Note: the PDK is modified. The flow below ran on ASAP7 with modified .lib files, in which the cells' delays, pin capacitances and power were randomly rescaled. The results are therefore not those of the original ASAP7. The other PDK files (.lef, .gds, wire RC) are unchanged.

--- src/rtl/haar_pkg.sv ---
// haar_pkg: shared types and sizing helpers for the Haar stage scheduler.
//   state_t          scheduler FSM state encoding
//   HAAR_NUM_STAGES  default cascade depth
//   haar_width()     bit width needed to index n values (minimum 1)
package haar_pkg;
   typedef enum logic [2:0] {
      ST_IDLE         = 3'd0,
      ST_ISSUE        = 3'd1,
      ST_WAIT_DB      = 3'd2,
      ST_WAIT_VERDICT = 3'd3,
      ST_DONE         = 3'd4
   } state_t;
   localparam int HAAR_NUM_STAGES = 24;
   function automatic int haar_width(input int n);
      return (n <= 2) ? 1 : $clog2(n);
   endfunction
endpackage

--- src/rtl/haar_stage_watchdog.sv ---
// haar_stage_watchdog: per-stage cycle counter with clear/enable and an expiry flag.
//   clk_fpga    clock
//   reset_fpga  synchronous active-high reset
//   i_clear     zero the counter
//   i_enable    count this cycle
//   o_expired   counter has reached TIMEOUT_CYCLES-1
module haar_stage_watchdog
   import haar_pkg::*;
#(
   parameter int TIMEOUT_CYCLES = 4096,
   parameter int TIMEOUT_W      = haar_width(TIMEOUT_CYCLES + 1)
) (
   input  logic clk_fpga,
   input  logic reset_fpga,
   input  logic i_clear,
   input  logic i_enable,
   output logic o_expired
);
   logic [TIMEOUT_W-1:0] r_count;
   assign o_expired = r_count == TIMEOUT_W'(TIMEOUT_CYCLES - 1);
   // saturates at the expiry value so the flag cannot be lost to wrap-around
   always_ff @(posedge clk_fpga)
      if (reset_fpga || i_clear) r_count <= '0;
      else if (i_enable && !o_expired) r_count <= r_count + TIMEOUT_W'(1);
endmodule

--- src/rtl/haar_stage_scheduler.sv ---
// haar_stage_scheduler: walks the Haar cascade stages for one window, exiting on the first failing stage.
//   clk_fpga / reset_fpga  clock, synchronous active-high reset
//   i_start / o_ready      window request, accepted only while idle
//   o_rden                 one-hot single-cycle read-enable to the current stage database
//   i_end_database         per-stage end-of-database flags (only the current stage's bit matters)
//   i_stage_valid/pass     evaluator verdict for the current stage
//   o_stage_index          stage being evaluated
//   o_done                 one-cycle completion pulse
//   o_face/o_fail_stage    result, held until the next accepted start
//   o_error                watchdog expiry, held like the result
module haar_stage_scheduler
   import haar_pkg::*;
#(
   parameter int NUM_STAGES     = HAAR_NUM_STAGES,
   parameter int STAGE_IDX_W    = haar_width(NUM_STAGES),
   parameter int TIMEOUT_CYCLES = 4096,
   parameter int TIMEOUT_W      = haar_width(TIMEOUT_CYCLES + 1)
) (
   input  logic                   clk_fpga,
   input  logic                   reset_fpga,
   input  logic                   i_start,
   output logic                   o_ready,
   output logic [NUM_STAGES-1:0]  o_rden,
   input  logic [NUM_STAGES-1:0]  i_end_database,
   input  logic                   i_stage_valid,
   input  logic                   i_stage_pass,
   output logic [STAGE_IDX_W-1:0] o_stage_index,
   output logic                   o_done,
   output logic                   o_face,
   output logic [STAGE_IDX_W-1:0] o_fail_stage,
   output logic                   o_error
);
   state_t                 r_state, w_state_nxt;
   logic [STAGE_IDX_W-1:0] r_stage, w_stage_nxt, r_fail_stage, w_fail_nxt;
   logic                   r_face, w_face_nxt, r_error, w_error_nxt;
   logic                   r_ready, r_done;
   logic [NUM_STAGES-1:0]  r_rden;
   logic                   w_end_db, w_verdict, w_last, w_expired, w_waiting;

   assign w_waiting = r_state == ST_WAIT_DB || r_state == ST_WAIT_VERDICT;
   assign w_end_db  = i_end_database[r_stage];
   // a verdict in WAIT_DB only counts together with the current stage's end-of-database
   assign w_verdict = i_stage_valid && (r_state == ST_WAIT_VERDICT || (r_state == ST_WAIT_DB && w_end_db));
   assign w_last    = r_stage == STAGE_IDX_W'(NUM_STAGES - 1);

   haar_stage_watchdog #(
      .TIMEOUT_CYCLES(TIMEOUT_CYCLES),
      .TIMEOUT_W     (TIMEOUT_W)
   ) u_watchdog (
      .clk_fpga  (clk_fpga),
      .reset_fpga(reset_fpga),
      .i_clear   (r_state == ST_ISSUE),
      .i_enable  (w_waiting),
      .o_expired (w_expired)
   );

   always_comb begin
      w_state_nxt = r_state;
      w_stage_nxt = r_stage;
      w_face_nxt  = r_face;
      w_fail_nxt  = r_fail_stage;
      w_error_nxt = r_error;
      case (r_state)
         ST_IDLE:
            if (i_start) begin
               w_face_nxt  = 1'b0;
               w_fail_nxt  = '0;
               w_error_nxt = 1'b0;
               w_stage_nxt = '0;
               w_state_nxt = ST_ISSUE;
            end
         ST_ISSUE: w_state_nxt = ST_WAIT_DB;
         ST_WAIT_DB, ST_WAIT_VERDICT:
            // verdict takes priority over a watchdog expiry in the same cycle
            if (w_verdict) begin
               if (!i_stage_pass) begin
                  w_face_nxt  = 1'b0;
                  w_fail_nxt  = r_stage;
                  w_state_nxt = ST_DONE;
               end else if (w_last) begin
                  w_face_nxt  = 1'b1;
                  w_fail_nxt  = '0;
                  w_state_nxt = ST_DONE;
               end else begin
                  w_stage_nxt = r_stage + STAGE_IDX_W'(1);
                  w_state_nxt = ST_ISSUE;
               end
            end else if (w_expired) begin
               w_error_nxt = 1'b1;
               w_face_nxt  = 1'b0;
               w_fail_nxt  = r_stage;
               w_state_nxt = ST_DONE;
            end else if (r_state == ST_WAIT_DB && w_end_db) begin
               w_state_nxt = ST_WAIT_VERDICT;
            end
         ST_DONE: w_state_nxt = ST_IDLE;
         default: w_state_nxt = ST_IDLE;
      endcase
   end

   // outputs are decoded from the next state so they line up with the state they describe
   always_ff @(posedge clk_fpga)
      if (reset_fpga) begin
         r_state      <= ST_IDLE;
         r_stage      <= '0;
         r_face       <= 1'b0;
         r_fail_stage <= '0;
         r_error      <= 1'b0;
         r_ready      <= 1'b1;
         r_done       <= 1'b0;
         r_rden       <= '0;
      end else begin
         r_state      <= w_state_nxt;
         r_stage      <= w_stage_nxt;
         r_face       <= w_face_nxt;
         r_fail_stage <= w_fail_nxt;
         r_error      <= w_error_nxt;
         r_ready      <= w_state_nxt == ST_IDLE;
         r_done       <= w_state_nxt == ST_DONE;
         r_rden       <= (w_state_nxt == ST_ISSUE) ? NUM_STAGES'(1) << w_stage_nxt : '0;
      end

   assign o_ready       = r_ready;
   assign o_rden        = r_rden;
   assign o_stage_index = r_stage;
   assign o_done        = r_done;
   assign o_face        = r_face;
   assign o_fail_stage  = r_fail_stage;
   assign o_error       = r_error;
endmodule

--- config.mk ---
export PLATFORM = asap7
export DESIGN_NAME = haar_stage_scheduler
export DESIGN_NICKNAME = d
export VERILOG_FILES = /design/src/rtl/haar_pkg.sv /design/src/rtl/haar_stage_watchdog.sv /design/src/rtl/haar_stage_scheduler.sv
export SDC_FILE = /design/constraint.sdc
export NUM_CORES = 1
export LEC_CHECK = 0
export BUFFER_PORTS_ARGS = -buffer_cell BUFx2_ASAP7_75t_R
export CORE_UTILIZATION = 49
export CORNER = WC
export DETAILED_ROUTE_END_ITERATION = 10
export HOLD_SLACK_MARGIN = 5.0
export PLACE_DENSITY = 0.82
export SKIP_LAST_GASP = 1
export SLEW_MARGIN = 20
export SYNTH_ARGS = -nofsm -noshare
export SYNTH_HDL_FRONTEND = slang
export SYNTH_SLANG_ARGS = --single-unit
export WC_NLDM_LIB_FILES = /design/modified/asap7sc7p5t_AO_RVT_SS_nldm_211120.lib /design/modified/asap7sc7p5t_INVBUF_RVT_SS_nldm_220122.lib /design/modified/asap7sc7p5t_OA_RVT_SS_nldm_211120.lib /design/modified/asap7sc7p5t_SIMPLE_RVT_SS_nldm_211120.lib /design/modified/asap7sc7p5t_SEQ_RVT_SS_nldm_220123.lib
--- constraint.sdc ---
# times in ps, capacitances in fF
create_clock -name clk_fpga -period 380 [get_ports clk_fpga]
set_input_delay 19 -clock clk_fpga [delete_from_list [all_inputs] [get_ports clk_fpga]]
set_output_delay 19 -clock clk_fpga [all_outputs]
set_load 2 [all_outputs]
--- asap7_excerpts/config.mk ---
# Some lines of asap7/config.mk
# The design's config.mk overrides what is set with ?=.
export DONT_USE_CELLS          = *x1p*_ASAP7* *xp*_ASAP7*
export DONT_USE_CELLS          += SDF* ICG*
export PLACE_DENSITY ?= 0.60
export MIN_ROUTING_LAYER       ?= M2
export MIN_CLK_ROUTING_LAYER   ?= M4
export MAX_ROUTING_LAYER       ?= M7
--- asap7_excerpts/tech.lef ---
# Some lines of asap7/lef/asap7_tech_1x_201209.lef
LAYER M2
  TYPE ROUTING ;
  DIRECTION HORIZONTAL ;
  WIDTH 0.018 ;
  PITCH 0.045 0.036 ;
END M2
LAYER M3
  TYPE ROUTING ;
  DIRECTION VERTICAL ;
  PITCH 0.036 ;
  WIDTH 0.018 ;
END M3
LAYER M4
  TYPE ROUTING ;
  DIRECTION HORIZONTAL ;
  PITCH 0.048 ;
  WIDTH 0.024 ;
END M4
LAYER M5
  TYPE ROUTING ;
  DIRECTION VERTICAL ;
  PITCH 0.048 ;
  WIDTH 0.024 ;
END M5
LAYER M6
  TYPE ROUTING ;
  DIRECTION HORIZONTAL ;
  PITCH 0.064 ;
  WIDTH 0.032 ;
END M6
LAYER M7
  TYPE ROUTING ;
  DIRECTION VERTICAL ;
  PITCH 0.064 ;
  WIDTH 0.032 ;
  TYPE ROUTING ;
  DIRECTION VERTICAL ;
END M7
# Some lines of asap7/lef/asap7sc7p5t_28_R_1x_220121a.lef
SITE asap7sc7p5t
  CLASS CORE ;
  SIZE 0.054 BY 0.270 ;
END asap7sc7p5t
--- asap7_excerpts/setRC.tcl ---
# Some lines of asap7/setRC.tcl
# kohm/um and fF/um, for estimates until the routed wires are extracted.
set_layer_rc -layer M2 -resistance 4.62311E-02 -capacitance 1.84542E-01
set_layer_rc -layer M3 -resistance 3.63251E-02 -capacitance 1.53955E-01
set_layer_rc -layer M4 -resistance 2.03083E-02 -capacitance 1.89434E-01
set_layer_rc -layer M5 -resistance 1.93005E-02 -capacitance 1.71593E-01
set_layer_rc -layer M6 -resistance 1.18619E-02 -capacitance 1.76146E-01
set_layer_rc -layer M7 -resistance 1.25311E-02 -capacitance 1.47030E-01
set_wire_rc -signal -resistance 3.23151E-02 -capacitance 1.73323E-01
set_wire_rc -clock -resistance 5.13971E-02 -capacitance 1.44549E-01
--- asap7_excerpts/modified/cells.lib ---
/* Modified .lib (not the original ASAP7 values) */
/* Excerpt of the modified library that the flow read. Cells: for some kinds of gate, the type with
   the most instances after synthesis (run 1). Some cells of the worst setup path after synthesis
   (run 1) are included. Delay tables are given for some arcs of that path, cut to the rows and
   columns near its slews and loads. Further tables are examples, with their first few index points
   only. All files have the units and conditions of the first. Everything else is left out. */
/* /design/modified/asap7sc7p5t_AO_RVT_SS_nldm_211120.lib (modified) */
library (asap7sc7p5t_AO_RVT_SS_nldm_211120) {
  delay_model : table_lookup;
  capacitive_load_unit (1,ff);
  leakage_power_unit : "1pW";
  time_unit : "1ps";
  voltage_unit : "1V";
  input_threshold_pct_fall : 50;
  input_threshold_pct_rise : 50;
  nom_voltage : 0.63;
  output_threshold_pct_fall : 50;
  output_threshold_pct_rise : 50;
  slew_lower_threshold_pct_fall : 10;
  slew_lower_threshold_pct_rise : 10;
  slew_upper_threshold_pct_fall : 90;
  slew_upper_threshold_pct_rise : 90;
  lu_table_template (delay_template_7x7_x1) {
    variable_1 : input_net_transition;
    variable_2 : total_output_net_capacitance;
  }
  cell (AO21x1_ASAP7_75t_R) {
    area : 0.08748;
    leakage_power () {
      value : 702.051;
    }
    pin (Y) {
      direction : output;
      function : "(A1 * A2) + (B)";
      timing () {
        related_pin : "A1";
        timing_sense : positive_unate;
        timing_type : combinational;
        cell_rise (delay_template_7x7_x1) {
          index_1 ("5, 10, 20");
          index_2 ("0.72, 1.44, 2.88");
          values ( \
            "21.8321, 26.4778, 35.037", \
            "22.9493, 27.5977, 36.1557", \
            "25.1101, 29.7282, 38.289" \
          );
        }
      }
    }
    pin (A1) {
      direction : input;
      capacitance : 0.411605;
    }
    pin (A2) {
      direction : input;
      capacitance : 0.422602;
    }
    pin (B) {
      direction : input;
      capacitance : 0.423313;
    }
  }
}
/* /design/modified/asap7sc7p5t_INVBUF_RVT_SS_nldm_220122.lib (modified) */
library (asap7sc7p5t_INVBUF_RVT_SS_nldm_211120) {
  lu_table_template (delay_template_7x7_x1) {
    variable_1 : input_net_transition;
    variable_2 : total_output_net_capacitance;
  }
  cell (BUFx2_ASAP7_75t_R) {
    area : 0.0729;
    leakage_power () {
      value : 1508.72;
    }
    pin (Y) {
      direction : output;
      function : "A";
    }
    pin (A) {
      direction : input;
      capacitance : 0.460915;
    }
  }
  cell (BUFx6f_ASAP7_75t_R) {
    area : 0.1458;
    pin (Y) {
      direction : output;
      function : "A";
      timing () {
        related_pin : "A";
        timing_sense : positive_unate;
        timing_type : combinational;
        cell_rise (delay_template_7x7_x1) {
          index_1 ("20, 40, 80");
          index_2 ("5.76, 11.52, 23.04");
          values ( \
            "21.191, 25.9222, 34.9414", \
            "25.8522, 30.6516, 39.6644", \
            "32.5819, 37.4494, 46.4975" \
          );
        }
      }
    }
    pin (A) {
      direction : input;
      capacitance : 1.01851;
    }
  }
  cell (INVx1_ASAP7_75t_R) {
    area : 0.04374;
    leakage_power () {
      value : 304.078;
    }
    pin (Y) {
      direction : output;
      function : "!A";
      timing () {
        related_pin : "A";
        timing_sense : negative_unate;
        timing_type : combinational;
        cell_rise (delay_template_7x7_x1) {
          index_1 ("5, 10, 20");
          index_2 ("0.72, 1.44");
          values ( \
            "8.44563, 12.4298", \
            "9.94968, 13.9613", \
            "12.9285, 17.0245" \
          );
        }
      }
    }
    pin (A) {
      direction : input;
      capacitance : 0.648218;
    }
  }
}
/* /design/modified/asap7sc7p5t_OA_RVT_SS_nldm_211120.lib (modified) */
library (asap7sc7p5t_OA_RVT_SS_nldm_211120) {
  lu_table_template (delay_template_7x7_x1) {
    variable_1 : input_net_transition;
    variable_2 : total_output_net_capacitance;
  }
  cell (OA211x2_ASAP7_75t_R) {
    area : 0.11664;
    leakage_power () {
      value : 1481.52;
    }
    pin (Y) {
      direction : output;
      function : "(A1 * B * C) + (A2 * B * C)";
    }
    pin (A1) {
      direction : input;
      capacitance : 0.339388;
    }
    pin (A2) {
      direction : input;
      capacitance : 0.361052;
    }
    pin (B) {
      direction : input;
      capacitance : 0.273706;
    }
    pin (C) {
      direction : input;
      capacitance : 0.281367;
    }
  }
  cell (OA21x2_ASAP7_75t_R) {
    area : 0.10206;
    pin (Y) {
      direction : output;
      function : "(A1 * B) + (A2 * B)";
      timing () {
        related_pin : "A2";
        timing_sense : positive_unate;
        timing_type : combinational;
        cell_fall (delay_template_7x7_x1) {
          index_1 ("5, 10, 20");
          index_2 ("1.44, 2.88");
          values ( \
            "33.0823, 37.8947", \
            "34.1355, 38.9532", \
            "36.625, 41.4472" \
          );
        }
      }
    }
    pin (A1) {
      direction : input;
      capacitance : 0.384754;
    }
    pin (A2) {
      direction : input;
      capacitance : 0.407193;
    }
    pin (B) {
      direction : input;
      capacitance : 0.398706;
    }
  }
}
/* /design/modified/asap7sc7p5t_SIMPLE_RVT_SS_nldm_211120.lib (modified) */
library (asap7sc7p5t_SIMPLE_RVT_SS_nldm_211120) {
  lu_table_template (delay_template_7x7_x1) {
    variable_1 : input_net_transition;
    variable_2 : total_output_net_capacitance;
  }
  power_lut_template (power_template_7x7_x1) {
    variable_1 : input_transition_time;
    variable_2 : total_output_net_capacitance;
  }
  cell (AND3x1_ASAP7_75t_R) {
    area : 0.08748;
    leakage_power () {
      value : 829.29;
    }
    pin (Y) {
      direction : output;
      function : "(A * B * C)";
      internal_power () {
        related_pin : "C";
        rise_power (power_template_7x7_x1) {
          index_1 ("5, 10");
          index_2 ("0.72, 1.44");
          values ( \
            "0.113079, 0.117281", \
            "0.110381, 0.114489" \
          );
        }
      }
    }
    pin (A) {
      direction : input;
      capacitance : 0.460881;
    }
    pin (B) {
      direction : input;
      capacitance : 0.429352;
    }
    pin (C) {
      direction : input;
      capacitance : 0.428688;
    }
  }
  cell (AND4x1_ASAP7_75t_R) {
    area : 0.10206;
    pin (Y) {
      direction : output;
      function : "(A * B * C * D)";
      timing () {
        related_pin : "D";
        timing_sense : positive_unate;
        timing_type : combinational;
        cell_rise (delay_template_7x7_x1) {
          index_1 ("10, 20");
          index_2 ("0.72, 1.44");
          values ( \
            "24.0439, 27.5546", \
            "25.0712, 28.5911" \
          );
        }
      }
    }
    pin (A) {
      direction : input;
      capacitance : 0.464571;
    }
    pin (B) {
      direction : input;
      capacitance : 0.42919;
    }
    pin (C) {
      direction : input;
      capacitance : 0.42614;
    }
    pin (D) {
      direction : input;
      capacitance : 0.442244;
    }
  }
  cell (NAND2x1_ASAP7_75t_R) {
    area : 0.08748;
    leakage_power () {
      value : 581.343;
    }
    pin (Y) {
      direction : output;
      function : "(!A) + (!B)";
      timing () {
        related_pin : "A";
        timing_sense : negative_unate;
        timing_type : combinational;
        cell_fall (delay_template_7x7_x1) {
          index_1 ("10, 20, 40");
          index_2 ("0.72, 1.44");
          values ( \
            "10.829, 13.7327", \
            "13.2144, 16.2957", \
            "16.4937, 20.1866" \
          );
        }
      }
      internal_power () {
        related_pin : "B";
        rise_power (power_template_7x7_x1) {
          index_1 ("5, 10");
          index_2 ("0.72, 1.44");
          values ( \
            "0.205929, 0.21237", \
            "0.197472, 0.205537" \
          );
        }
      }
    }
    pin (A) {
      direction : input;
      capacitance : 0.971144;
    }
    pin (B) {
      direction : input;
      capacitance : 0.970666;
    }
  }
  cell (NOR2x1_ASAP7_75t_R) {
    area : 0.08748;
    leakage_power () {
      value : 825.043;
    }
    pin (Y) {
      direction : output;
      function : "(!A * !B)";
    }
    pin (A) {
      direction : input;
      capacitance : 0.742762;
    }
    pin (B) {
      direction : input;
      capacitance : 0.754967;
    }
  }
  cell (NOR2x2_ASAP7_75t_R) {
    area : 0.1458;
    pin (Y) {
      direction : output;
      function : "(!A * !B)";
      timing () {
        related_pin : "A";
        timing_sense : negative_unate;
        timing_type : combinational;
        cell_rise (delay_template_7x7_x1) {
          index_1 ("10, 20");
          index_2 ("1.44, 2.88, 5.76");
          values ( \
            "13.2597, 17.3063, 25.2707", \
            "15.6448, 19.7175, 27.712" \
          );
        }
      }
    }
    pin (A) {
      direction : input;
      capacitance : 1.43;
    }
    pin (B) {
      direction : input;
      capacitance : 1.5225;
    }
  }
  cell (OR3x1_ASAP7_75t_R) {
    area : 0.08748;
    leakage_power () {
      value : 504.731;
    }
    pin (Y) {
      direction : output;
      function : "(A) + (B) + (C)";
    }
    pin (A) {
      direction : input;
      capacitance : 0.604097;
    }
    pin (B) {
      direction : input;
      capacitance : 0.561993;
    }
    pin (C) {
      direction : input;
      capacitance : 0.562566;
    }
  }
  cell (OR5x1_ASAP7_75t_R) {
    area : 0.11664;
    pin (Y) {
      direction : output;
      function : "(A) + (B) + (C) + (D) + (E)";
      timing () {
        related_pin : "C";
        timing_sense : positive_unate;
        timing_type : combinational;
        cell_fall (delay_template_7x7_x1) {
          index_1 ("10, 20");
          index_2 ("1.44, 2.88");
          values ( \
            "61.7942, 70.9823", \
            "63.2995, 72.46" \
          );
        }
      }
    }
    pin (A) {
      direction : input;
      capacitance : 0.531364;
    }
    pin (B) {
      direction : input;
      capacitance : 0.478213;
    }
    pin (C) {
      direction : input;
      capacitance : 0.476513;
    }
    pin (D) {
      direction : input;
      capacitance : 0.477921;
    }
    pin (E) {
      direction : input;
      capacitance : 0.518837;
    }
  }
  cell (XOR2x2_ASAP7_75t_R) {
    area : 0.16038;
    leakage_power () {
      value : 1481.19;
    }
    pin (Y) {
      direction : output;
      function : "(A * !B) + (!A * B)";
      timing () {
        related_pin : "A";
        timing_sense : positive_unate;
        timing_type : combinational;
        when : "!B";
        cell_rise (delay_template_7x7_x1) {
          index_1 ("5, 10, 20");
          index_2 ("1.44, 2.88");
          values ( \
            "21.7057, 25.7177", \
            "22.6628, 26.6662", \
            "24.3116, 28.3148" \
          );
        }
      }
    }
    pin (A) {
      direction : input;
      capacitance : 0.737112;
    }
    pin (B) {
      direction : input;
      capacitance : 0.784006;
    }
  }
}
/* /design/modified/asap7sc7p5t_SEQ_RVT_SS_nldm_220123.lib (modified) */
library (asap7sc7p5t_SEQ_RVT_SS_nldm_220123) {
  lu_table_template (delay_template_7x7) {
    variable_1 : input_net_transition;
    variable_2 : total_output_net_capacitance;
  }
  power_lut_template (passive_power_template_7x1) {
    variable_1 : input_transition_time;
  }
  cell (DFFHQNx1_ASAP7_75t_R) {
    area : 0.2916;
    leakage_power () {
      value : 1763.01;
    }
    pin (QN) {
      direction : output;
      function : "IQN";
      timing () {
        related_pin : "CLK";
        timing_sense : non_unate;
        timing_type : rising_edge;
        cell_rise (delay_template_7x7) {
          index_1 ("5, 10, 20");
          index_2 ("2.88, 5.76");
          values ( \
            "59.6614, 73.8059", \
            "60.8725, 75.0145", \
            "63.3318, 77.4795" \
          );
        }
      }
    }
    pin (CLK) {
      direction : input;
      capacitance : 0.428772;
      internal_power () {
        when : "(!D * !QN)";
        fall_power (passive_power_template_7x1) {
          index_1 ("5, 10, 20");
          values ( \
            "0.591206, 0.588451, 0.583084" \
          );
        }
      }
    }
    pin (D) {
      direction : input;
      capacitance : 0.503737;
    }
    ff (IQN,IQNN) {
      clocked_on : "CLK";
      next_state : "!D";
    }
  }
}
(results with the modified .lib)
== The excerpt's cells in the synthesized netlist (run 1) ==
{| class="wikitable"
|+ Cells by type
! cell type !! count !! area (um2)
|-
| DFFHQNx1 || 53 || 15.455
|-
| INVx1 || 52 || 2.274
|-
| AND3x1 || 31 || 2.712
|-
| NAND2x1 || 28 || 2.449
|-
| OA211x2 || 15 || 1.750
|-
| OR3x1 || 11 || 0.962
|-
| NOR2x1 || 10 || 0.875
|-
| AND4x1 || 9 || 0.919
|-
| BUFx2 || 9 || 0.656
|-
| AO21x1 || 8 || 0.700
|-
| OA21x2 || 5 || 0.510
|-
| XOR2x2 || 2 || 0.321
|-
| BUFx6f || 2 || 0.292
|-
| NOR2x2 || 2 || 0.292
|-
| OR5x1 || 1 || 0.117
|-
| other types (15) || 68 || 7.130
|-
| total || 306 || 37.412
|}

== Worst setup path after synthesis (run 1), arc by arc ==
Ideal clock, no wire load.

* Path type: register -> register
* Clock arrival at the launching flip-flop: 0.0 ps

{| class="wikitable"
|+ Arcs
! cell type !! timing arc !! edge in and out !! input slew (ps) !! load (fF) !! cell delay (ps)
|-
| DFFHQNx1 || CLK -> QN || rise -> rise || 0.0 || 3.23 || 60.2
|-
| BUFx6f || A -> Y || rise -> rise || 42.6 || 6.38 || 26.8
|-
| NAND2x1 || A -> Y || rise -> fall || 15.7 || 0.27 || 10.3
|-
| OA211x2 || B -> Y || fall -> fall || 7.3 || 0.41 || 44.6
|-
| OA21x2 || A2 -> Y || fall -> fall || 17.5 || 0.48 || 32.8
|-
| OR5x1 || C -> Y || fall -> fall || 11.9 || 1.73 || 63.9
|-
| AND3x1 || A -> Y || fall -> fall || 30.5 || 1.71 || 18.4
|-
| OR4x1 || B -> Y || fall -> fall || 11.9 || 0.28 || 41.7
|-
| OA211x2 || C -> Y || fall -> fall || 14.5 || 0.53 || 49.6
|-
| BUFx3 || A -> Y || fall -> fall || 18.1 || 5.18 || 26.5
|-
| NOR2x2 || A -> Y || fall -> rise || 17.5 || 1.62 || 15.6
|-
| AND4x1 || D -> Y || rise -> rise || 19.0 || 0.50 || 23.9
|}

* Data arrival time: 414.2 ps
* Data required time: 361.4 ps
* Slack: -52.8 ps

(results with the modified .lib)
==> qor.csv, run 1 <==
stage;metric;value;unit
yosys;synth_area_leader_cell;DFFHQNx1;
grt;grt_max_degree;16;
final_layout;layout_commonest_cell;BUFx2;
worst_setup_path;crit_buf_inv;1;
placed_design;gp_congestion;0.521;
worst_setup_path;rr_startpoint;o_stage_index[0]$_SDFF_PP0_;
final_layout;nNetsFinal;441;
worst_setup_path;criticalPathCategory;reg2reg;
final_layout;nFillCells;396;
timing;period_needed;436;ps
die;chipHeight;10.7;µm
worst_hold_path;min_path_type;in2reg;
worst_hold_path;hold_path_end;o_error$_SDFFE_PP0P_;
pwr;vdd_ir_drop_max;1920;µV
cts;clock-root-buffer;BUFx2;
worst_setup_path;required;422;ps
pwr;swShare;21.9;%
cts;cts.sinks;53;
die;row_count;32;
grt;track_usage;8.08;%
final_layout;antenna_cells;0;
route;drt-initial-drc-count;63;
route;wirelength;728;µm
worst_setup_path;reg2reg_depth;10;
pwr;seqPwrFrac;59.7;%
timing;max_slew_margin;79.0;%
route;postRouteAntennaNets;0;
yosys;synth.net_count;335;
final_layout;stdcell_count;477;
cts;htree_levels;2;
die;start_util;49.8;%
final_layout;final_cell_mix;BUFx2 (74), DFFHQNx1 (53), INVx1 (51), BUFx3 (41), AND3x1 (29);
final_layout;area_growth;28.7;%
worst_setup_path;end_kind;flop;
cts;clk_pin_slew;53;ps
placed_design;numPortBuffers;66;
pwr;combPwrFrac;20.5;%
pwr;p_int;0.236;mW
worst_setup_path;crit_fanout;9;
yosys;post_synth_num_cell_types;30;
outcome;violations;negative setup slack;
die;fp.dieW;10.7;µm
timing;setup_tns;-1545;ps
die;die-area;115;µm²
final_layout;layout-drive-gt1-share;46.2;%
timing;tightestPinTransition;67.2;ps
worst_setup_path;path_delay_family;simple AND/OR/NAND/NOR gates;
timing;max_freq;2.30;GHz
die;coreArea;75.1;µm²
timing;rsz0062_at_grt;true;
route;drc_errors;0;
timing;skew;8.92;ps
outcome;status;complete, but fails checks;
cts;cts_tree;done;
pwr;p_leak;435;nW
route;drt-m2-wl;274;µm
worst_setup_path;path_cells;BUFx6f > NAND2x1 > OA211x2 > OA21x2 > OR5x1 > NAND3x1 > AO21x2 > NAND2x2 > OR4x1 > OAI22x1;
yosys;ys_top_cells_by_area;DFFHQNx1 (41%), AND3x1 (7.2%), NAND2x1 (6.5%), INVx1 (6.1%), AND2x2 (5.8%);
placed_design;pre_cts_slack;-45.1;ps
worst_setup_path;r2r-end;o_fail_stage[1]$_SDFFE_PP0P_;
flow_run;max-cap-violations;0;
pwr;pwr-share-clk;19.9;%
route;post_drt_via_cell_ratio;6.01;
worst_hold_path;min_from;reset_fpga;
cts;cts_buffers;5;
pwr;power_density;6290;nW/µm²
cts;clk_path_buf_depth;2;
timing;period_share;115;%
timing;drv_slew;0;
worst_setup_path;critPathMaxStageDelay;68;ps
grt;overflow;0;
worst_setup_path;cp.arrival;478;ps
yosys;syn_area_per_cell;0.122;µm²
yosys;ys_seq_area_share;41.3;%
yosys;yosys_warnings;1;
grt;grt_pass1_vias;2761;
route;dr.pass1.iters;2;
worst_setup_path;cp_slowest_cell;OR4x1;
route;wl_per_cell;1.53;µm
final_layout;final_util;64.1;%
yosys;synth_top_area_share;41.3;%
worst_setup_path;cp-start-kind;flop;
timing;finalSetupViolations;39;
route;wl_m4;89;µm
worst_setup_path;r2r_slack;-56;ps
pwr;p_sw;0.0663;mW
placed_design;placed_cells;466;
route;wl_m3;343;µm
die;io_pins;67;
worst_hold_path;whs_path_depth;4;
yosys;postSynthCellCount;306;
route;via_count;2865;
placed_design;dp_hpwl;587;µm
timing;hold_viol_final;0;
yosys;synth_area;37.4;µm²
cts;insertion_delay;59;ps
grt;grt_pass1_wl;1200;µm
yosys;ys_seq_elements;53;
timing;fin_ws;-55.7;ps
[timing repair]
action | in CTS | in global routing
endpoints found under the setup margin | 38 | 39
setup buffers | 0 | 1
pin swaps | 4 | 2
hold buffers | 2 | 0
resized for setup | 0 | 1
hold endpoints to repair | 4 | 0
[synth_stat cells, drive strengths merged]
cell	number
XOR2	2
OR4	6
NOR3	1
AND4	9
OR5	1
AOI211	2
OA21	5
OA22	1
AND2	25
OR3	11
AO221	2
DFFHQN	53
BUF	14
NAND3	2
INV	55
OAI21	6
AND3	31
NAND2	28
AO21	9
OR2	9
NOR2	12
AO22	1
OA211	15
OAI22	6
[through the flow]
step,total power [mW],hold WS [ps],instance area (µm²)
floorplan,0.230,43.7,37.8
global placement,0.248,51.9,47.2
detailed placement,0.248,51.7,47.2
CTS,0.302,12.0,48.0
global route,0.309,11.5,48.2
finish,0.303,14.2,48.2
[logic make-up after synthesis]
logic type / synth area share (%)
simple gates: 33.1
buf+inv: 9.86
flops: 41.3
compound gates: 14.8
xor+xnor: 0.857
[power by group through the flow]
stage | sequential (mW) | combinational (mW) | clock, mW
after detailed placement | 0.188 | 0.0600 | 0
after global placement | 0.188 | 0.0595 | 0
final | 0.181 | 0.0619 | 0.0601
after CTS | 0.181 | 0.0606 | 0.0609
after global routing | 0.181 | 0.0643 | 0.0642
after floorplan | 0.188 | 0.0418 | 0
[flip-flops by register name, summed over array words and instances, names as in the netlist]
signal              count
o_done                  1
o_error                 1
o_face                  1
o_fail_stage            5
o_rden                 24
o_ready                 1
o_stage_index           5
r_state                 2
u_watchdog.r_count     13
[worst max-delay path by stage]
| stage | start | end | slack [ps] | cells past startpoint |
|---|---|---|---|---|
| after floorplan | o_stage_index[0]$_SDFF_PP0_ | o_rden[15]$_SDFF_PP0_ | -49 | 11 |
| after global placement | o_stage_index[2]$_SDFF_PP0_ | o_fail_stage[3]$_SDFFE_PP0P_ | -39 | 9 |
| after detailed placement | o_stage_index[0]$_SDFF_PP0_ | o_fail_stage[1]$_SDFFE_PP0P_ | -45 | 10 |
| after CTS | o_stage_index[0]$_SDFF_PP0_ | o_rden[23]$_SDFF_PP0_ | -55 | 11 |
| after global routing | o_stage_index[0]$_SDFF_PP0_ | o_rden[15]$_SDFF_PP0_ | -64 | 10 |
| final | o_stage_index[0]$_SDFF_PP0_ | o_fail_stage[1]$_SDFFE_PP0P_ | -56 | 10 |
[per-layer routing]
metal	global-route usage (%)	vias up	part of all wire, %
M1	-	1214	-
M3	16.2	172	47
M2	17.5	1454	38
M5	2.20	0	2.9
M4	3.55	25	12
M7	0	-	0
M6	0	0	0
[layout make-up]
class / count / area, µm² / share of cell area, %
repair buffers: 113 / 9.13 / 19.0
clock inverters: 1 / 0.0729 / 0.151
clock buffers: 7 / 0.554 / 1.15
well taps: 64 / 1.87 / 3.88
inverters: 55 / 2.49 / 5.18
flip-flops and latches: 53 / 15.5 / 32.1
multi-input cells: 184 / 18.6 / 38.6
[worst reg2reg max path, delay by kind of cell, from the launching register on]
| family | cells | stage delay, ps |
|---|---|---|
| flops | 1 | 64 |
| compound gates | 4 | 143 |
| buf+inv | 1 | 24 |
| simple gates | 5 | 188 |
Note: power is estimated with default switching activity, not from simulation.
==> inputs of run 2 (changes only) <==
- ABC_CLOCK_PERIOD_IN_PS: not set -> 380
- TNS_END_PERCENT: not set -> 1
(results with the modified .lib)
==> qor.csv, run 2 (synthesis results as in run 1) <==
stage;metric;value;unit
timing;fin_ws;-56.8;ps
timing;hold-worst-slack;13.5;ps
pwr;seqPwrFrac;55.2;%
cts;htree_levels;2;
outcome;status;complete, but fails checks;
route;drt-m2-wl;269;µm
final_layout;area_growth;29.1;%
pwr;p_sw;0.0670;mW
pwr;swShare;20.5;%
placed_design;gp_congestion;0.540;
cts;insertion_delay;60;ps
worst_setup_path;cp.arrival;479;ps
final_layout;nNetsFinal;443;
placed_design;pre_cts_slack;-41.4;ps
route;via_count;2842;
grt;m4_usage;3.98;%
grt;track_usage;8.19;%
die;row_count;32;
cts;cts_tree;done;
worst_setup_path;crit_fanout;11;
final_layout;layout_commonest_cell;BUFx2;
placed_design;dp_hpwl;593;µm
route;wl_m4;88;µm
die;coreArea;75.1;µm²
die;fp.dieW;10.7;µm
timing;hold_viol_final;0;
final_layout;largest_register_ffs;24;
cts;clock-root-buffer;BUFx2;
worst_setup_path;required;423;ps
worst_setup_path;cp-start-kind;flop;
timing;max_slew_margin;80.8;%
die;io_pins;67;
timing;period_needed;437;ps
pwr;pwr-share-clk;26.2;%
timing;max_freq;2.29;GHz
route;drc_errors;0;
timing;finalSetupViolations;39;
grt;grt_pass1_wl;1220;µm
grt;grt_max_degree;17;
pwr;combPwrFrac;18.5;%
cts;clk_path_buf_depth;2;
timing;setup_tns;-1592;ps
die;die-area;115;µm²
die;chipHeight;10.7;µm
final_layout;layout-drive-gt1-share;45.1;%
grt;grt_pass1_vias;2816;
pwr;vdd_ir_drop_max;1820;µV
cts;clk_pin_slew;53;ps
timing;skew;8.04;ps
route;wl_per_cell;1.52;µm
outcome;violations;negative setup slack;
pwr;p_leak;437;nW
route;post_drt_via_cell_ratio;5.93;
worst_setup_path;end_kind;flop;
die;start_util;49.8;%
final_layout;antenna_cells;0;
final_layout;stdcell_count;479;
route;dr.pass1.iters;3;
flow_run;max-cap-violations;0;
grt;grt.busiest_layer;M2;
route;wirelength;729;µm
route;postRouteAntennaNets;0;
route;drt-initial-drc-count;58;
cts;cts_buffers;5;
worst_hold_path;min_path_type;in2reg;
pwr;power;0.327;mW
timing;period_share;115;%
route;wl_m3;346;µm
timing;drv_slew;0;
placed_design;placed_cells;465;
pwr;p_int;0.259;mW
cts;cts.sinks;53;
timing;rsz0062_at_grt;true;
pwr;power_density;6770;nW/µm²
timing;tightestPinTransition;61.4;ps
worst_setup_path;criticalPathCategory;reg2reg;
final_layout;final_cell_mix;BUFx2 (74), DFFHQNx1 (53), INVx1 (52), BUFx3 (43), AND3x1 (30);
grt;overflow;0;
grt;gr-usage-m2;16.9;%
placed_design;numPortBuffers;66;
grt;use_m3;16.5;%
run 2: worst max-delay path, cell delays in order, from the launching register on:
cell      delay [ps]
DFFHQNx1          59
BUFx6f            23
NAND2x1           11
OA211x2           45
OA21x2            33
OR5x1             65
NAND3x1           37
AO21x2            39
NAND2x1           14
OR4x1             69
OAI22x1           22
run 2: cell type report:
| class | count | area [µm²] |
|---|---|---|
| clock buffer | 7 | 0.919 |
| clock inverter | 1 | 0.0729 |
| fill | 382 | 26.8 |
| inverter | 55 | 2.48 |
| multi-input combinational | 184 | 18.3 |
| sequential | 53 | 15.5 |
| tap | 64 | 1.87 |
| timing repair buffer | 115 | 9.23 |
run 2: metrics by stage:
step / util (%) / instance area [µm²]
2_1_floorplan: - / 37.5
4_1_cts: 63.8 / 48.0
3_3_place_gp: 62.3 / 46.8
6_report: 64.3 / 48.3
3_5_place_dp: 62.3 / 46.8
5_1_grt: 64.3 / 48.3
run 2: worst paths after layout:
check / depth (start not counted) / startpoint / to / slack [ps]
setup / recovery: 10 / o_stage_index[0]$_SDFF_PP0_ / o_fail_stage[3]$_SDFFE_PP0P_ / -57
hold / removal: 4 / reset_fpga / o_stage_index[3]$_SDFF_PP0_ / 14
setup reg to reg: 10 / o_stage_index[0]$_SDFF_PP0_ / o_fail_stage[3]$_SDFFE_PP0P_ / -57
hold reg to reg: 1 / o_fail_stage[3]$_SDFFE_PP0P_ / o_fail_stage[3]$_SDFFE_PP0P_ / 53
run 2: power groups by stage:
| stage | combinational, mW | sequential (mW) | clock, mW |
|---|---|---|---|
| after detailed placement | 0.0587 | 0.188 | 0 |
| final | 0.0605 | 0.181 | 0.0858 |
| after floorplan | 0.0402 | 0.188 | 0 |
| after global routing | 0.0630 | 0.181 | 0.0903 |
| after global placement | 0.0584 | 0.188 | 0 |
| after CTS | 0.0592 | 0.181 | 0.0865 |
run 2: layer usage:
metal | part of all wire (%) | vias to the layer above
M7 | 0 | -
M6 | 0 | 0
M5 | 3.4 | 0
M4 | 12 | 23
M3 | 47 | 159
M2 | 37 | 1442
M1 | - | 1218
run 2: repair_timing:
action | CTS | global route
setup buffers | 0 | 3
hold buffers | 2 | 0
resized for setup | 0 | 1
endpoints found under the hold margin | 4 | 0
endpoints found under the setup margin | 38 | 39
cloned | 0 | 1
pin swaps | 1 | 8
==> inputs of run 3 (changes only) <==
- ABC_CLOCK_PERIOD_IN_PS: 380 -> 400
- clock period: 380 -> 400 ps (I/O delays scaled with it)
(results with the modified .lib)
==> qor.csv, run 3 (synthesis results as in run 1) <==
stage;metric;value;unit
timing;hold_viol_final;0;
grt;grt_pass1_vias;2716;
final_layout;layout_commonest_cell;BUFx2;
placed_design;gp_congestion;0.525;
route;wl_per_cell;1.53;µm
worst_setup_path;r2r_slack;-30;ps
cts;clk_pin_slew;51;ps
die;start_util;49.8;%
final_layout;fin_area;47.0;µm²
worst_setup_path;reg2reg_depth;11;
route;drt-initial-drc-count;69;
cts;cts_tree;done;
worst_setup_path;setup.worst_path.start;o_stage_index[0]$_SDFF_PP0_;
pwr;p_sw;0.0615;mW
final_layout;final_util;62.6;%
route;wl_m4;90;µm
worst_setup_path;path_delay_family;simple AND/OR/NAND/NOR gates;
pwr;p_leak;412;nW
route;via_count;2809;
cts;clk_path_buf_depth;2;
timing;period_share;108;%
timing;period_needed;430;ps
timing;skew;7.67;ps
grt;grt_max_degree;16;
placed_design;dpl-instance-area;46.0;µm²
worst_setup_path;crit_fanout;9;
cts;htree_levels;2;
pwr;power_density;6050;nW/µm²
placed_design;numPortBuffers;66;
timing;max_slew_margin;78.7;%
timing;tightestPinTransition;68.1;ps
timing;fin_ws;-30.0;ps
route;drt-m2-wl;267;µm
route;dr.pass1.iters;3;
placed_design;placed_cells;455;
worst_setup_path;path_cells;BUFx6f > NAND2x1 > OA211x2 > OA21x2 > OR5x1 > NAND3x1 > BUFx3 > AOI211x1 > NOR2x1 > AND3x1 > AND3x1;
cts;insertion_delay;58;ps
grt;overflow;0;
route;wirelength;717;µm
pwr;vdd_ir_drop_max;2090;µV
timing;finalSetupViolations;35;
final_layout;largest_register_ffs;24;
worst_setup_path;cp.depth;11;
worst_setup_path;criticalPathCategory;reg2reg;
die;die-area;115;µm²
timing;drv_slew;0;
worst_hold_path;min_from;reset_fpga;
pwr;swShare;21.6;%
pwr;pwr-share-clk;20.0;%
final_layout;final_cell_mix;BUFx2 (74), DFFHQNx1 (53), INVx1 (52), BUFx3 (32), AND3x1 (31);
cts;cts_buffers;5;
outcome;status;complete, but fails checks;
worst_setup_path;cp-start-kind;flop;
die;coreArea;75.1;µm²
final_layout;nNetsFinal;432;
die;row_count;32;
worst_setup_path;rr_startpoint;o_stage_index[0]$_SDFF_PP0_;
worst_setup_path;crit_buf_inv;2;
grt;grt_pass1_wl;1180;µm
worst_setup_path;r2r-end;o_rden[8]$_SDFF_PP0_;
timing;rsz0062_at_grt;true;
worst_setup_path;path_common_cell;AND3x1;
route;post_drt_via_cell_ratio;6.00;
pwr;p_int;0.223;mW
timing;max_freq;2.33;GHz
pwr;combPwrFrac;19.7;%
final_layout;layout-drive-gt1-share;43.3;%
worst_setup_path;required;443;ps
worst_setup_path;critPathMaxStageDelay;67;ps
worst_hold_path;min_path_type;in2reg;
die;chipHeight;10.7;µm
pwr;power;0.285;mW
final_layout;antenna_cells;0;
worst_setup_path;cp_slowest_cell;OR5x1;
worst_setup_path;cp.arrival;473;ps
outcome;violations;negative setup slack;
pwr;seqPwrFrac;60.3;%
cts;cts_resized;0;
die;fp.dieW;10.7;µm
worst_setup_path;end_kind;flop;
timing;setup_tns;-764;ps
cts;clock-root-buffer;BUFx2;
placed_design;dp_hpwl;582;µm
final_layout;stdcell_count;468;
flow_run;max-cap-violations;0;
route;wl_m3;333;µm
worst_setup_path;crit_end;o_rden[8]$_SDFF_PP0_;
route;postRouteAntennaNets;0;
die;io_pins;67;
grt;track_usage;7.94;%
route;drc_errors;0;
cts;cts.sinks;53;
final_layout;area_growth;25.7;%
-- run 3: cell count changes in the layout (fill, tap and decap cells not counted), sizes merged --
cell  change
BUF      -11
-- run 3: per-stage QoR --
step | hold WS, ps | setup slack (ps)
after floorplan | 44.7 | -28.6
after global placement | 52.4 | -15.0
after detailed placement | 52.3 | -20.7
after CTS | 12.9 | -29.7
after global routing | 13.4 | -44.4
final | 17.2 | -30.0
-- run 3: layer usage --
layer,global-route usage [%],vias to the layer above,part of all wire [%]
M1,-,1196,-
M4,3.87,25,13
M7,0,-,0
M5,2.50,0,3.5
M3,16.0,152,46
M6,0,0,0
M2,16.5,1436,37
-- run 3: power by group through the flow --
stage | registers [mW] | logic (mW) | clock network, mW
6_report | 0.172 | 0.0560 | 0.0568
5_1_grt | 0.172 | 0.0586 | 0.0607
4_1_cts | 0.172 | 0.0549 | 0.0576
3_5_place_dp | 0.179 | 0.0544 | 0
3_3_place_gp | 0.179 | 0.0540 | 0
2_1_floorplan | 0.179 | 0.0382 | 0
-- run 3: what timing repair did --
item / 4_1_cts / 5_1_grt
hold endpoints to repair: 5 / 0
pin swaps: 2 / 1
endpoints found under the setup margin: 34 / 36
setup buffers: 0 / 3
hold buffers: 2 / 0
-- run 3: how the worst min path moves through the flow --
stage,endpoint,slack [ps],cells past startpoint
after floorplan,o_stage_index[3]$_SDFF_PP0_,45,2
after global placement,r_state[0]$_SDFF_PP0_,52,2
after detailed placement,o_fail_stage[0]$_SDFFE_PP0P_,52,1
after CTS,o_stage_index[3]$_SDFF_PP0_,13,4
after global routing,o_stage_index[3]$_SDFF_PP0_,13,4
final,o_stage_index[3]$_SDFF_PP0_,17,4
-- run 3: tightest hold or removal path, stage by stage --
cell and delay (ps):
BUFx2 13, BUFx2 16, BUFx2 27, NOR2x1 17
-- run 3: area by class of cell --
class	instances	area, µm²
clock buffers	7	0.554
clock inverters	1	0.0729
fillers	406	28.1
inverters	55	2.48
multi-input cells	184	18.3
flip-flops and latches	53	15.5
well taps	64	1.87
repair buffers	104	8.34
